File: src/rtl/cube_root.sv
// ---------------------------------------------------------------------------
// cube_root -- sequential integer cube root, one result bit per clock.
//
// Computes root = floor(cbrt(x)) and rem = x - root^3 for a 32-bit unsigned
// radicand. The root is resolved MSB first. After the accept edge there are
// 11 CALC edges (bit 10 down to bit 0), so out_valid is high after the 11th
// edge following the accept. One result every 13 cycles at best:
// accept + 11 CALC + 1 output handshake.
//
// Optional feature macro: CUBE_ROOT_REM_EN
//   defined   : rem = x - root^3 is computed and registered.
//   undefined : rem is tied to 0. No remainder subtractor and no remainder
//               register are built.
//
// Ports
//   clk        in   1  clock, rising edge
//   rst        in   1  asynchronous active-high reset
//   in_valid   in   1  operand x is valid
//   in_ready   out  1  block accepts an operand (IDLE only)
//   x          in  32  unsigned radicand
//   out_valid  out  1  root/rem valid (DONE only)
//   out_ready  in   1  consumer accepts the result
//   root       out 11  floor(cbrt(x))
//   rem        out 32  x - root^3 (0 when CUBE_ROOT_REM_EN is undefined)
// ---------------------------------------------------------------------------
module cube_root (
  input  logic        clk,
  input  logic        rst,
  input  logic        in_valid,
  output logic        in_ready,
  input  logic [31:0] x,
  output logic        out_valid,
  input  logic        out_ready,
  output logic [10:0] root,
  output logic [31:0] rem
);

  typedef enum logic [1:0] {
    IDLE = 2'd0,
    CALC = 2'd1,
    DONE = 2'd2
  } state_t;

  state_t      r_state;
  state_t      w_state_next;

  logic [31:0] r_x;      // latched radicand
  logic [10:0] r_r;      // partial root
  logic [3:0]  r_i;      // bit index being resolved
  logic [10:0] r_root;

  logic [10:0] w_trial;
  logic [33:0] w_trial_wide;
  logic [33:0] w_trial_cube;
  logic        w_take;
  logic [10:0] w_r_next;

  // Candidate root with the current bit set. The cube is formed at 34 bits
  // because 2047^3 does not fit in 32 bits. The radicand is zero-extended,
  // so the comparison is unsigned.
  assign w_trial      = r_r | (11'd1 << r_i);
  assign w_trial_wide = {23'd0, w_trial};
  assign w_trial_cube = w_trial_wide * w_trial_wide * w_trial_wide;
  assign w_take       = (w_trial_cube <= {2'b00, r_x});
  assign w_r_next     = w_take ? w_trial : r_r;

  // State register
  always_ff @(posedge clk or posedge rst) begin
    if (rst) begin
      r_state <= IDLE;
    end else begin
      r_state <= w_state_next;
    end
  end

  // Next state and handshake outputs
  always_comb begin
    w_state_next = r_state;
    in_ready     = 1'b0;
    out_valid    = 1'b0;
    case (r_state)
      IDLE: begin
        in_ready = 1'b1;
        if (in_valid) begin
          w_state_next = CALC;
        end
      end
      CALC: begin
        if (r_i == 4'd0) begin
          w_state_next = DONE;
        end
      end
      DONE: begin
        out_valid = 1'b1;
        if (out_ready) begin
          w_state_next = IDLE;
        end
      end
      default: begin
        w_state_next = IDLE;
      end
    endcase
  end

  // Root datapath
  always_ff @(posedge clk or posedge rst) begin
    if (rst) begin
      r_x    <= 32'd0;
      r_r    <= 11'd0;
      r_i    <= 4'd0;
      r_root <= 11'd0;
    end else begin
      case (r_state)
        IDLE: begin
          if (in_valid) begin
            r_x <= x;
            r_r <= 11'd0;
            r_i <= 4'd10;
          end
        end
        CALC: begin
          r_r <= w_r_next;
          if (r_i != 4'd0) begin
            r_i <= r_i - 4'd1;
          end else begin
            // The last bit decision is folded straight into the output.
            r_root <= w_r_next;
          end
        end
        default: begin
        end
      endcase
    end
  end

  assign root = r_root;

`ifdef CUBE_ROOT_REM_EN
  logic [31:0] r_rem;
  logic [31:0] w_r_wide;
  logic [31:0] w_rem;

  // The final root satisfies root^3 <= x < 2^32, so 32-bit arithmetic is
  // exact here.
  assign w_r_wide = {21'd0, w_r_next};
  assign w_rem    = r_x - (w_r_wide * w_r_wide * w_r_wide);

  always_ff @(posedge clk or posedge rst) begin
    if (rst) begin
      r_rem <= 32'd0;
    end else if (r_state == CALC && r_i == 4'd0) begin
      r_rem <= w_rem;
    end
  end

  assign rem = r_rem;
`else
  assign rem = 32'd0;
`endif

endmodule

File: config.mk
export PLATFORM = asap7
export DESIGN_NAME = cube_root
export DESIGN_NICKNAME = d
export VERILOG_FILES = /design/src/rtl/cube_root.sv
export SDC_FILE = /design/constraint.sdc
export NUM_CORES = 1
export LEC_CHECK = 0
export BUFFER_PORTS_ARGS = -buffer_cell BUFx2_ASAP7_75t_R
export CAP_MARGIN = 10
export CORE_MARGIN = 1
export CORE_UTILIZATION = 44
export CORNER = BC
export DETAILED_ROUTE_END_ITERATION = 12
export PLACE_DENSITY = 0.6
export SLEW_MARGIN = 10
export SYNTH_ARGS = -nofsm -noshare
export SYNTH_HDL_FRONTEND = slang
export SYNTH_SLANG_ARGS = --single-unit
File: constraint.sdc
# times in ps, capacitances in fF
create_clock -name clk -period 1540 [get_ports clk]
set_input_delay 308 -clock clk [delete_from_list [all_inputs] [get_ports clk]]
set_output_delay 308 -clock clk [all_outputs]
set_load 1 [all_outputs]
; ---- After elaboration in Yosys (flattened, before gate mapping)
; Cells that the tools add are included.
; Widths: inputs -> output; s select.
[word_totals]
register_bits = 60
in_bits = 36
output_inout_bits = 45
word_cells = 39
[classes]
add_sub_neg = 1
n_mul = 2
magnitude_cmp = 1
eq_ne = 6
shifts = 1
mux = 12
bitwise_logic = 2
n_reduce_logical = 9
[ops]
columns = cell, count
row1 = $le 33x32->1, 1
row2 = $mul 22x11->33, 1
row3 = $mul 11x11->22, 1
row4 = $mux 11, 2
row5 = $pmux 11 s2, 1
row6 = $or 11x11->11, 1
row7 = $shl 1x4->11 const A, 1
row8 = $mux 4, 2
row9 = $ne 2x2->1 const B, 4
row10 = $pmux 4 s2, 1
row11 = $mux 2, 3
row12 = $pmux 2 s3, 1
row13 = $reduce_and 2->1, 3
row14 = $reduce_and 3->1, 2
row15 = $logic_not 4->1, 1
row16 = $reduce_bool 4->1, 1
row17 = $sub 4x1->4 const B, 1
row18 = $eq 2x1->1 const B, 1
row19 = $eq 2x2->1 const B, 1
row20 = $logic_not 2->1, 1
row21 = $mux 1, 2
row22 = $reduce_bool 2->1, 1
row23 = $not 1->1, 1

; ---- Logic depth before layout (Yosys ltp)
; Gate-level depths: netlist of the first run.
[depth]
ltp_word = 7
mapped_depth = 55
depth_no_buf = 50

; ---- Least setup slack after synthesis of the first run
; No wires, ideal clock.
[synth_path]
path_type = register to register
startpoint = register r_i[2]
endpoint = register r_r[1]
setup_ps = 14.9
arrival_ps = 1269.5
required_time_ps = 1525.1
path_slack_ps = 255.7
stages_incl_launch_ff = 52
n_path_buf = 6
period_less_slack_ps = 1284.3
cell_sequence = DFFASRHQNx1 BUFx3 AND2x2 AO21x1 BUFx2 BUFx2 BUFx2 AND2x2 FAx1 INVx1 FAx1 INVx1 FAx1 INVx1 FAx1 INVx1 FAx1 MAJx2 (+16 left out) INVx1 FAx1 XNOR2x2 AO221x1 AO211x2 AO22x1 OA211x2 OA211x2 OA211x2 AO211x2 AOI221x1 OA31x2 AND2x2 INVx1 OA211x2 AOI211x1 BUFx6f AO32x2
[synth_between]
elab_chain_cells = 7
[synth_rtl]
columns = element, line_no
row1 = start: declaration, 49  ; logic [3:0] r_i;
row2 = start signal: assignment, 124  ; r_i <= r_i - 4'd1;
row3 = $shl 1x4->11 (*), 61  ; assign w_trial = r_r | (11'd1 << r_i);
row4 = $or 11x11->11 (*), 61
row5 = $mul 11x11->22, 63  ; assign w_trial_cube = w_trial_wide * w_trial_wide * w_trial_wide;
row6 = $mul 22x11->33, 63
row7 = $le 33x32->1, 64  ; assign w_take = (w_trial_cube <= {2'b00, r_x});
row8 = $mux 11 (*), 65  ; assign w_r_next = w_take ? w_trial : r_r;
row9 = $pmux 11 s2 (*), 113  ; case (r_state)
row10 = end signal: assignment, 122  ; r_r <= w_r_next;
row11 = end: declaration, 48  ; logic [10:0] r_r;
; Mark *: on every way between the ends. The rest lies on a longest branch, timed or not.
; A chain may end at the register's enable or synchronous reset.

; ---- Final worst setup path of the first run
[layout_path]
startpoint = register r_i[0]
endpoint = register r_r[1]
; The elaborated chain is that of the path after synthesis.

==> flow_metrics.env, run 1 <==
export IMPL_worst_slew_pin_slew_ps=218
export IMPL_routedWlPerCell_um=2.26
export IMPL_io_buffers=48
export IMPL_cts_buffers=9
export IMPL_place_hpwl_um=3660
export IMPL_r2r_cells=48
export IMPL_r2r_end="r_r[1]"
export IMPL_critPathArrivalTime_ps=1464
export IMPL_r2r_slack_ps=104
export IMPL_clk_pin_slew_ps=11
export IMPL_ys_flop_type="DFFASRHQNx1"
export IMPL_final_cell_mix="310 x INVx1, 195 x FAx1, 174 x AND2x2, 140 x NAND2x1, 104 x XNOR2x2"
export IMPL_dp_slack_ps=105
export IMPL_grt_remaining_overflow=0
export IMPL_endpoint="r_r[1]"
export IMPL_finClkSkew_ps=2.87
export IMPL_min_path_type="reg2reg"
export IMPL_avgViaCountPerCell=7.35
export IMPL_grt_pass1_wl_um=7200
export IMPL_finalSetupViolCount=0
export IMPL_r2r_start="r_i[0]"
export IMPL_grt_total_usage_pct=9.82
export IMPL_coreArea_um2=468
export IMPL_drc=0
export IMPL_synth_distinct_cells=52
export IMPL_async_flop_share_pct=100
export IMPL_grt_pass1_vias=13991
export IMPL_max_cap_violations=0
export IMPL_gp_congestion=0.582
export IMPL_yosys_area_top_type="FAx1"
export IMPL_path_max_fanout=41
export IMPL_layout_setup_ws_ps=104
export IMPL_cts_tree="done"
export IMPL_ys_seq_area_share_pct=10.9
export IMPL_cts_path_max_buffers=2
export IMPL_status="finished, final reports clean"
export IMPL_postCtsResizedCells=0
export IMPL_die_x_um=23.7
export IMPL_endpoint_kind="flip-flop"
export IMPL_fmax_mhz=697
export IMPL_final_common_cell="INVx1"
export IMPL_required_ps=1568
export IMPL_area_delta_synth_final_pct=2.79
export IMPL_startpoint="r_i[0]"
export IMPL_fin_tns_setup_ps=0
export IMPL_avgSynthCellArea_um2=0.116
export IMPL_synthCells=1798
export IMPL_initial_core_util_pct=44.4
export IMPL_grt_max_degree=61
export IMPL_drt_total_wl_um=4500
export IMPL_seq_area_um2=22.7
export IMPL_ctsHoldBuffers=0
export IMPL_netlist_area_leader_share_pct=19.2
export IMPL_drt_pass1_iterations=4
export IMPL_holdWs_ps=46.7
export IMPL_n_antenna_cell=0
export IMPL_multi_input_area_um2=162
export IMPL_num_vias=14670
export IMPL_ys_ff_latch=60
export IMPL_synth_top_cells_by_area="FAx1 19%, DFFASRHQNx1 11%, XNOR2x2 8.0%"
export IMPL_cpPeakStageDelay_ps=81
export IMPL_num_io_pins=81
export IMPL_clkSinkCount=60
export IMPL_layout_min_cycle_time_ps=1436
export IMPL_ys_warn_count=1
export IMPL_hold_viol=0
export IMPL_clk_latency_ps=43
export IMPL_syn_area_um2=208
export IMPL_drt_initial_drc_count=337
export IMPL_detail_route_antenna_nets=0
export IMPL_cts_htree_levels=3
export IMPL_maxSlewHeadroom_pct=31.8
export IMPL_cpMaxStageDelayCell="DFFASRHQNx1"
export IMPL_drive_above_1_share_pct=36.1
export IMPL_rsz0062_at_grt="false"
export IMPL_postPlaceCellArea_um2=211
export IMPL_fillCellCount=2531
export IMPL_design_area_um2=214
export IMPL_die_area_um2=563
export IMPL_nets=2062
export IMPL_rows=80
export IMPL_clockRootBuffer="BUFx8"
export IMPL_worstSetupStartpointType="flip-flop"
export IMPL_critPathKind="reg2reg"
export IMPL_fin_crit_sh_pct=93.2
export IMPL_dieHeight_um=23.7
export IMPL_slew_viol_final=0
export IMPL_crit_top_cell="FAx1"
export IMPL_cts_setup_buffers=0
## cell usage after synthesis (5+ instances only)
cell type    count
AOI211x1         9
AO21x1          86
AO22x1           9
AO32x2           8
OR3x1           33
AO211x2          5
DFFASRHQNx1     60
OAI21x1         20
XNOR2x2        104
AND4x1          12
FAx1           195
NOR2x1          64
OAI22x1         10
AND2x2         174
OR2x2           64
OA211x2         22
BUFx2          119
AO221x1         12
OA31x2          10
AND5x1           5
AO32x1          23
XOR2x2          54
OR4x1           12
AO31x2           5
MAJx2           49
AND3x1          42
BUFx6f           5
OA21x2          74
AOI21x1         20
INVx1          311
NAND2x1        141
## cell families (layout without fill, tap and decap cells)
group / Yosys count / after routing / synth area share [%]
xor gates and xnor gates: 160 / 160 / 12.4
DFF: 60 / 60 / 10.9
adders and majority gates: 244 / 244 / 22.3
buffers and inverters: 441 / 388 / 11.3
and+or+nand+nor: 563 / 563 / 24.4
AOI/OAI and AO/OA: 328 / 328 / 18.7
other: 2 / 92 / 0.0421
## worst min-delay path by stage
stage | start | to | slack, ps | cells after the start
finish | r_x[16] | r_x[16] | 47 | 1
global placement | r_x[16] | r_x[16] | 46 | 1
CTS | r_x[16] | r_x[16] | 47 | 1
floorplan | r_x[16] | r_x[16] | 43 | 1
detailed placement | r_x[16] | r_x[16] | 47 | 1
global route | root[9] | root[9] | 50 | 2
## per-stage QoR
step	instances	util, %
2_1_floorplan	1888	-
3_3_place_gp	1980	45.1
3_5_place_dp	1980	45.1
4_1_cts	1995	45.6
5_1_grt	1995	45.6
6_report	1995	45.6
## routing by layer
metal	wire (µm)	global-route usage, %	up-vias	part of all wire [%]
M3	2390	21.6	788	53
M1	-	-	5260	-
M6	0	0	0	0
M4	399	1.99	77	8.9
M2	1630	22.3	8545	36
M5	77	1.42	0	1.7
M7	0	0	-	0
## critical path, delay by kind of cell (launching register included)
kind / cells / cell delay (ps)
fa+ha+maj: 15 / 550
simple gates: 12 / 313
compound gates: 9 / 209
xor+xnor: 5 / 151
buf+inv: 7 / 92
flops: 1 / 81
## cell type report
class                           instances  share of cell area, %
Clock buffer                           12                  0.983
Clock inverter                          3                  0.116
Inverter                              315                   6.49
Multi-Input combinational cell       1295                   75.6
Sequential cell                        60                   10.7
Tap cell                              160                   2.19
Tie cell                               92                   1.88
Timing Repair Buffer                   58                   2.05
## registers in the layout, indices dropped and copies added (netlist names)
name and cells:
r_state 2, root 11, r_r 11, r_i 4
r_x 32
Power of run 1 is not shown: default switching activity piles up to over one toggle a cycle in this logic, so the estimate is an artifact.
==> run 2: changes to the inputs <==
--- a/config.mk
+++ b/config.mk
@@ -7,11 +7,13 @@
 export LEC_CHECK = 0
 export BUFFER_PORTS_ARGS = -buffer_cell BUFx2_ASAP7_75t_R
 export CAP_MARGIN = 10
+export CELL_PAD_IN_SITES_DETAIL_PLACEMENT = 0
+export CELL_PAD_IN_SITES_GLOBAL_PLACEMENT = 1
 export CORE_MARGIN = 1
 export CORE_UTILIZATION = 44
 export CORNER = BC
 export DETAILED_ROUTE_END_ITERATION = 12
-export PLACE_DENSITY = 0.6
+export PLACE_DENSITY = 0.73
 export SLEW_MARGIN = 10
 export SYNTH_ARGS = -nofsm -noshare
 export SYNTH_HDL_FRONTEND = slang
==> flow_metrics.env, run 2 (synthesized netlist as in run 1, its figures left out) <==
export IMPL_avgViaCountPerCell=7.34
export IMPL_layout_cells_non_filler=1996
export IMPL_grt_pass1_vias=13852
export IMPL_cts_setup_buffers=0
export IMPL_min_path_type="reg2reg"
export IMPL_status="finished, final reports clean"
export IMPL_wirelength_m2_um=1660
export IMPL_wl_m3_um=2480
export IMPL_clk_pin_slew_ps=13
export IMPL_place_hpwl_um=3700
export IMPL_fin_crit_sh_pct=92.5
export IMPL_max_cap_violations=0
export IMPL_drt_total_wl_um=4570
export IMPL_grt_pass1_wl_um=7240
export IMPL_num_io_pins=81
export IMPL_cpMaxStageDelayCell="DFFASRHQNx1"
export IMPL_required_ps=1569
export IMPL_grt_remaining_overflow=0
export IMPL_clockRootBuffer="BUFx8"
export IMPL_detail_route_antenna_nets=0
export IMPL_n_antenna_cell=0
export IMPL_initial_core_util_pct=44.4
export IMPL_grt_total_usage_pct=9.95
export IMPL_maxSlewHeadroom_pct=25.6
export IMPL_dieHeight_um=23.7
export IMPL_gp_congestion=0.584
export IMPL_die_x_um=23.7
export IMPL_nets=2063
export IMPL_cts_tree="done"
export IMPL_finClkSkew_ps=3.59
export IMPL_critPathArrivalTime_ps=1454
export IMPL_top_layer_used="M6"
export IMPL_cpPeakStageDelay_ps=82
export IMPL_drt_initial_drc_count=324
export IMPL_die_area_um2=563
export IMPL_wl_m4_um=370
export IMPL_cts_path_max_buffers=2
export IMPL_finalSetupViolCount=0
export IMPL_grt_max_degree=61
export IMPL_fin_tns_setup_ps=0
export IMPL_worstSetupStartpointType="flip-flop"
export IMPL_rsz0062_at_grt="false"
export IMPL_num_vias=14657
export IMPL_largest_reg_flops=32
export IMPL_endpoint_kind="flip-flop"
export IMPL_drc=0
export IMPL_crit_top_cell="FAx1"
export IMPL_placed_cells=1981
export IMPL_routedWlPerCell_um=2.29
export IMPL_largest_register="r_x"
export IMPL_clkSinkCount=60
export IMPL_area_delta_synth_final_pct=2.81
export IMPL_final_common_cell="INVx1"
export IMPL_critPathKind="reg2reg"
export IMPL_ctsHoldBuffers=0
export IMPL_cts_buffers=9
export IMPL_layout_min_cycle_time_ps=1424
export IMPL_drive_above_1_share_pct=36.1
export IMPL_slew_viol_final=0
export IMPL_drt_pass1_iterations=4
export IMPL_cts_htree_levels=3
export IMPL_rows=80
export IMPL_worst_slew_pin_slew_ps=238
export IMPL_clk_latency_ps=44
export IMPL_postCtsResizedCells=0
export IMPL_io_buffers=48
export IMPL_coreArea_um2=468
export IMPL_path_max_fanout=25
export IMPL_final_cell_mix="310 x INVx1, 195 x FAx1, 174 x AND2x2, 140 x NAND2x1, 104 x XNOR2x2"
export IMPL_fmax_mhz=702
export IMPL_hold_viol=0
run 2: cell types whose count changed in the layout (fill, tap and decap cells not counted):
| cell | previous run | this run |
|---|---|---|
| BUFx8 | 12 | 10 |
| BUFx12 | 0 | 1 |
| BUFx3 | 10 | 11 |
| BUFx2 | 48 | 49 |
run 2: metrics by stage:
step	hold slack (ps)	utilization [%]	instance area [µm²]	setup slack, ps
final	46.9	45.7	214	116
after global routing	49.1	45.7	214	58.8
after detailed placement	46.0	45.2	211	121
after floorplan	43.3	-	212	256
after global placement	45.4	45.2	211	140
after CTS	46.6	45.7	214	117
run 2: metal layers:
layer	track usage [%]	vias to the layer above
M7	0	-
M6	0	0
M5	1.10	2
M4	2.16	75
M3	22.2	755
M2	22.5	8561
M1	-	5264
run 2: worst paths after layout:
check,from,endpoint,slack (ps),cells past startpoint
max reg2reg,r_i[0],r_r[3],116,47
min,r_x[16],r_x[16],47,1
max in group asynchronous,rst,r_x[26],1178,2
min in group asynchronous,rst,root[1],303,2
min reg2reg,r_x[16],r_x[16],47,1
max,r_i[0],r_r[3],116,47
run 2: area by class of cell:
cell class              count  area [µm²]
multi-input cells        1295         162
flip-flops and latches     60        22.7
fillers                  2502         254
inverters                 315        13.9
well taps                 160        4.67
clock inverters             3       0.248
clock buffers              12        2.06
repair buffers             59        4.46
tie cells                  92        4.02
run 2: critical path: cells and delay by family (launching register included):
family	cells	cell delay, ps
flip-flops	1	82
buffers and inverters	8	136
adder cells (fa/ha/maj)	13	520
XOR/XNOR	7	208
AO/OA/AOI/OAI	8	196
AND/OR/NAND/NOR	11	250
Power of run 2 is left out for the same reason.
==> run 3: changes to the inputs <==
--- a/config.mk
+++ b/config.mk
@@ -10,10 +10,10 @@
 export CELL_PAD_IN_SITES_DETAIL_PLACEMENT = 0
 export CELL_PAD_IN_SITES_GLOBAL_PLACEMENT = 1
 export CORE_MARGIN = 1
-export CORE_UTILIZATION = 44
+export CORE_UTILIZATION = 40
 export CORNER = BC
 export DETAILED_ROUTE_END_ITERATION = 12
-export PLACE_DENSITY = 0.73
+export PLACE_DENSITY = 0.67
 export SLEW_MARGIN = 10
 export SYNTH_ARGS = -nofsm -noshare
 export SYNTH_HDL_FRONTEND = slang
==> flow_metrics.env, run 3 (synthesized netlist as in run 1, its figures left out) <==
export IMPL_num_vias=14698
export IMPL_cts_htree_levels=3
export IMPL_max_cap_violations=0
export IMPL_cts_path_max_buffers=2
export IMPL_drt_total_wl_um=4720
export IMPL_cts_buffers=9
export IMPL_grt_total_usage_pct=9.50
export IMPL_cpMaxStageDelayCell="DFFASRHQNx1"
export IMPL_num_io_pins=81
export IMPL_largest_register="r_x"
export IMPL_worstSetupStartpointType="flip-flop"
export IMPL_detail_route_antenna_nets=0
export IMPL_grt_remaining_overflow=0
export IMPL_largest_reg_flops=32
export IMPL_multi_input_area_um2=162
export IMPL_critPathKind="reg2reg"
export IMPL_drc=0
export IMPL_path_max_fanout=16
export IMPL_ctsHoldBuffers=0
export IMPL_rows=84
export IMPL_cpPeakStageDelay_ps=83
export IMPL_final_cell_mix="310 x INVx1, 195 x FAx1, 174 x AND2x2, 140 x NAND2x1, 104 x XNOR2x2"
export IMPL_layout_cells_non_filler=2005
export IMPL_grt_max_degree=61
export IMPL_avgViaCountPerCell=7.33
export IMPL_hold_viol=0
export IMPL_cts_setup_buffers=0
export IMPL_placed_cells=1989
export IMPL_nets=2063
export IMPL_fin_tns_setup_ps=0
export IMPL_final_common_cell="INVx1"
export IMPL_status="finished, final reports clean"
export IMPL_clkSinkCount=60
export IMPL_drt_pass1_iterations=4
export IMPL_required_ps=1570
export IMPL_seq_area_um2=22.7
export IMPL_finalSetupViolCount=0
export IMPL_clk_latency_ps=44
export IMPL_min_path_type="reg2reg"
export IMPL_place_hpwl_um=3800
export IMPL_fillCellCount=2751
export IMPL_layout_setup_ws_ps=106
export IMPL_area_delta_synth_final_pct=2.95
export IMPL_routedWlPerCell_um=2.35
export IMPL_gp_congestion=0.587
export IMPL_dp_slack_ps=107
export IMPL_drive_above_1_share_pct=36.1
export IMPL_clockRootBuffer="BUFx8"
export IMPL_finClkSkew_ps=3.58
export IMPL_dieHeight_um=24.8
export IMPL_grt_pass1_wl_um=7500
export IMPL_coreArea_um2=516
export IMPL_cts_tree="done"
export IMPL_rsz0062_at_grt="false"
export IMPL_clk_pin_slew_ps=13
export IMPL_fmax_mhz=697
export IMPL_n_antenna_cell=0
export IMPL_endpoint_kind="flip-flop"
export IMPL_layout_min_cycle_time_ps=1434
export IMPL_fin_crit_sh_pct=93.1
export IMPL_drt_initial_drc_count=377
export IMPL_critPathArrivalTime_ps=1465
export IMPL_crit_top_cell="FAx1"
export IMPL_worst_slew_pin_slew_ps=224
export IMPL_slew_viol_final=0
export IMPL_die_area_um2=614
export IMPL_postCtsResizedCells=0
export IMPL_io_buffers=48
export IMPL_grt_pass1_vias=14147
export IMPL_die_x_um=24.8
export IMPL_maxSlewHeadroom_pct=30.0
export IMPL_initial_core_util_pct=40.3
[run 3: per-stage QoR]
step           util, %  instance area [µm²]  hold WS [ps]
6_report          41.5                  214          46.7
5_1_grt           41.5                  214          48.4
4_1_cts           41.5                  214          46.5
3_5_place_dp      41.0                  212          46.1
3_3_place_gp      41.0                  212          45.7
2_1_floorplan        -                  212          43.3
[run 3: area by class of cell]
cell class              instances  share of cell area, %
multi-input cells            1295                   75.5
flip-flops and latches         60                   10.6
inverters                     315                   6.48
well taps                     168                   2.29
repair buffers                 59                   2.11
tie cells                      92                   1.88
clock buffers                  11                  0.880
clock inverters                 5                  0.198
[run 3: critical path, delay by kind of cell (launching register included)]
| family | cells | cell delay [ps] |
|---|---|---|
| AO/OA/AOI/OAI | 9 | 223 |
| adder cells (fa/ha/maj) | 10 | 447 |
| AND/OR/NAND/NOR | 12 | 349 |
| flip-flops | 1 | 83 |
| buffers and inverters | 9 | 127 |
| XOR/XNOR | 6 | 173 |
[run 3: routing by layer]
layer,routed length (µm),global-route usage [%]
M7,0,0
M6,0,0
M5,89,1.47
M4,364,1.90
M3,2500,20.6
M2,1760,21.7
[run 3: worst paths after layout]
check | start | end | slack (ps) | cells after the start
max in group asynchronous | rst | r_x[31] | 1178 | 2
min | r_x[16] | r_x[16] | 47 | 1
min in group asynchronous | rst | root[4] | 310 | 2
min reg2reg | r_x[16] | r_x[16] | 47 | 1
max reg2reg | r_i[0] | r_r[4] | 106 | 46
max | r_i[0] | r_r[4] | 106 | 46
Power of run 3 is left out for the same reason.
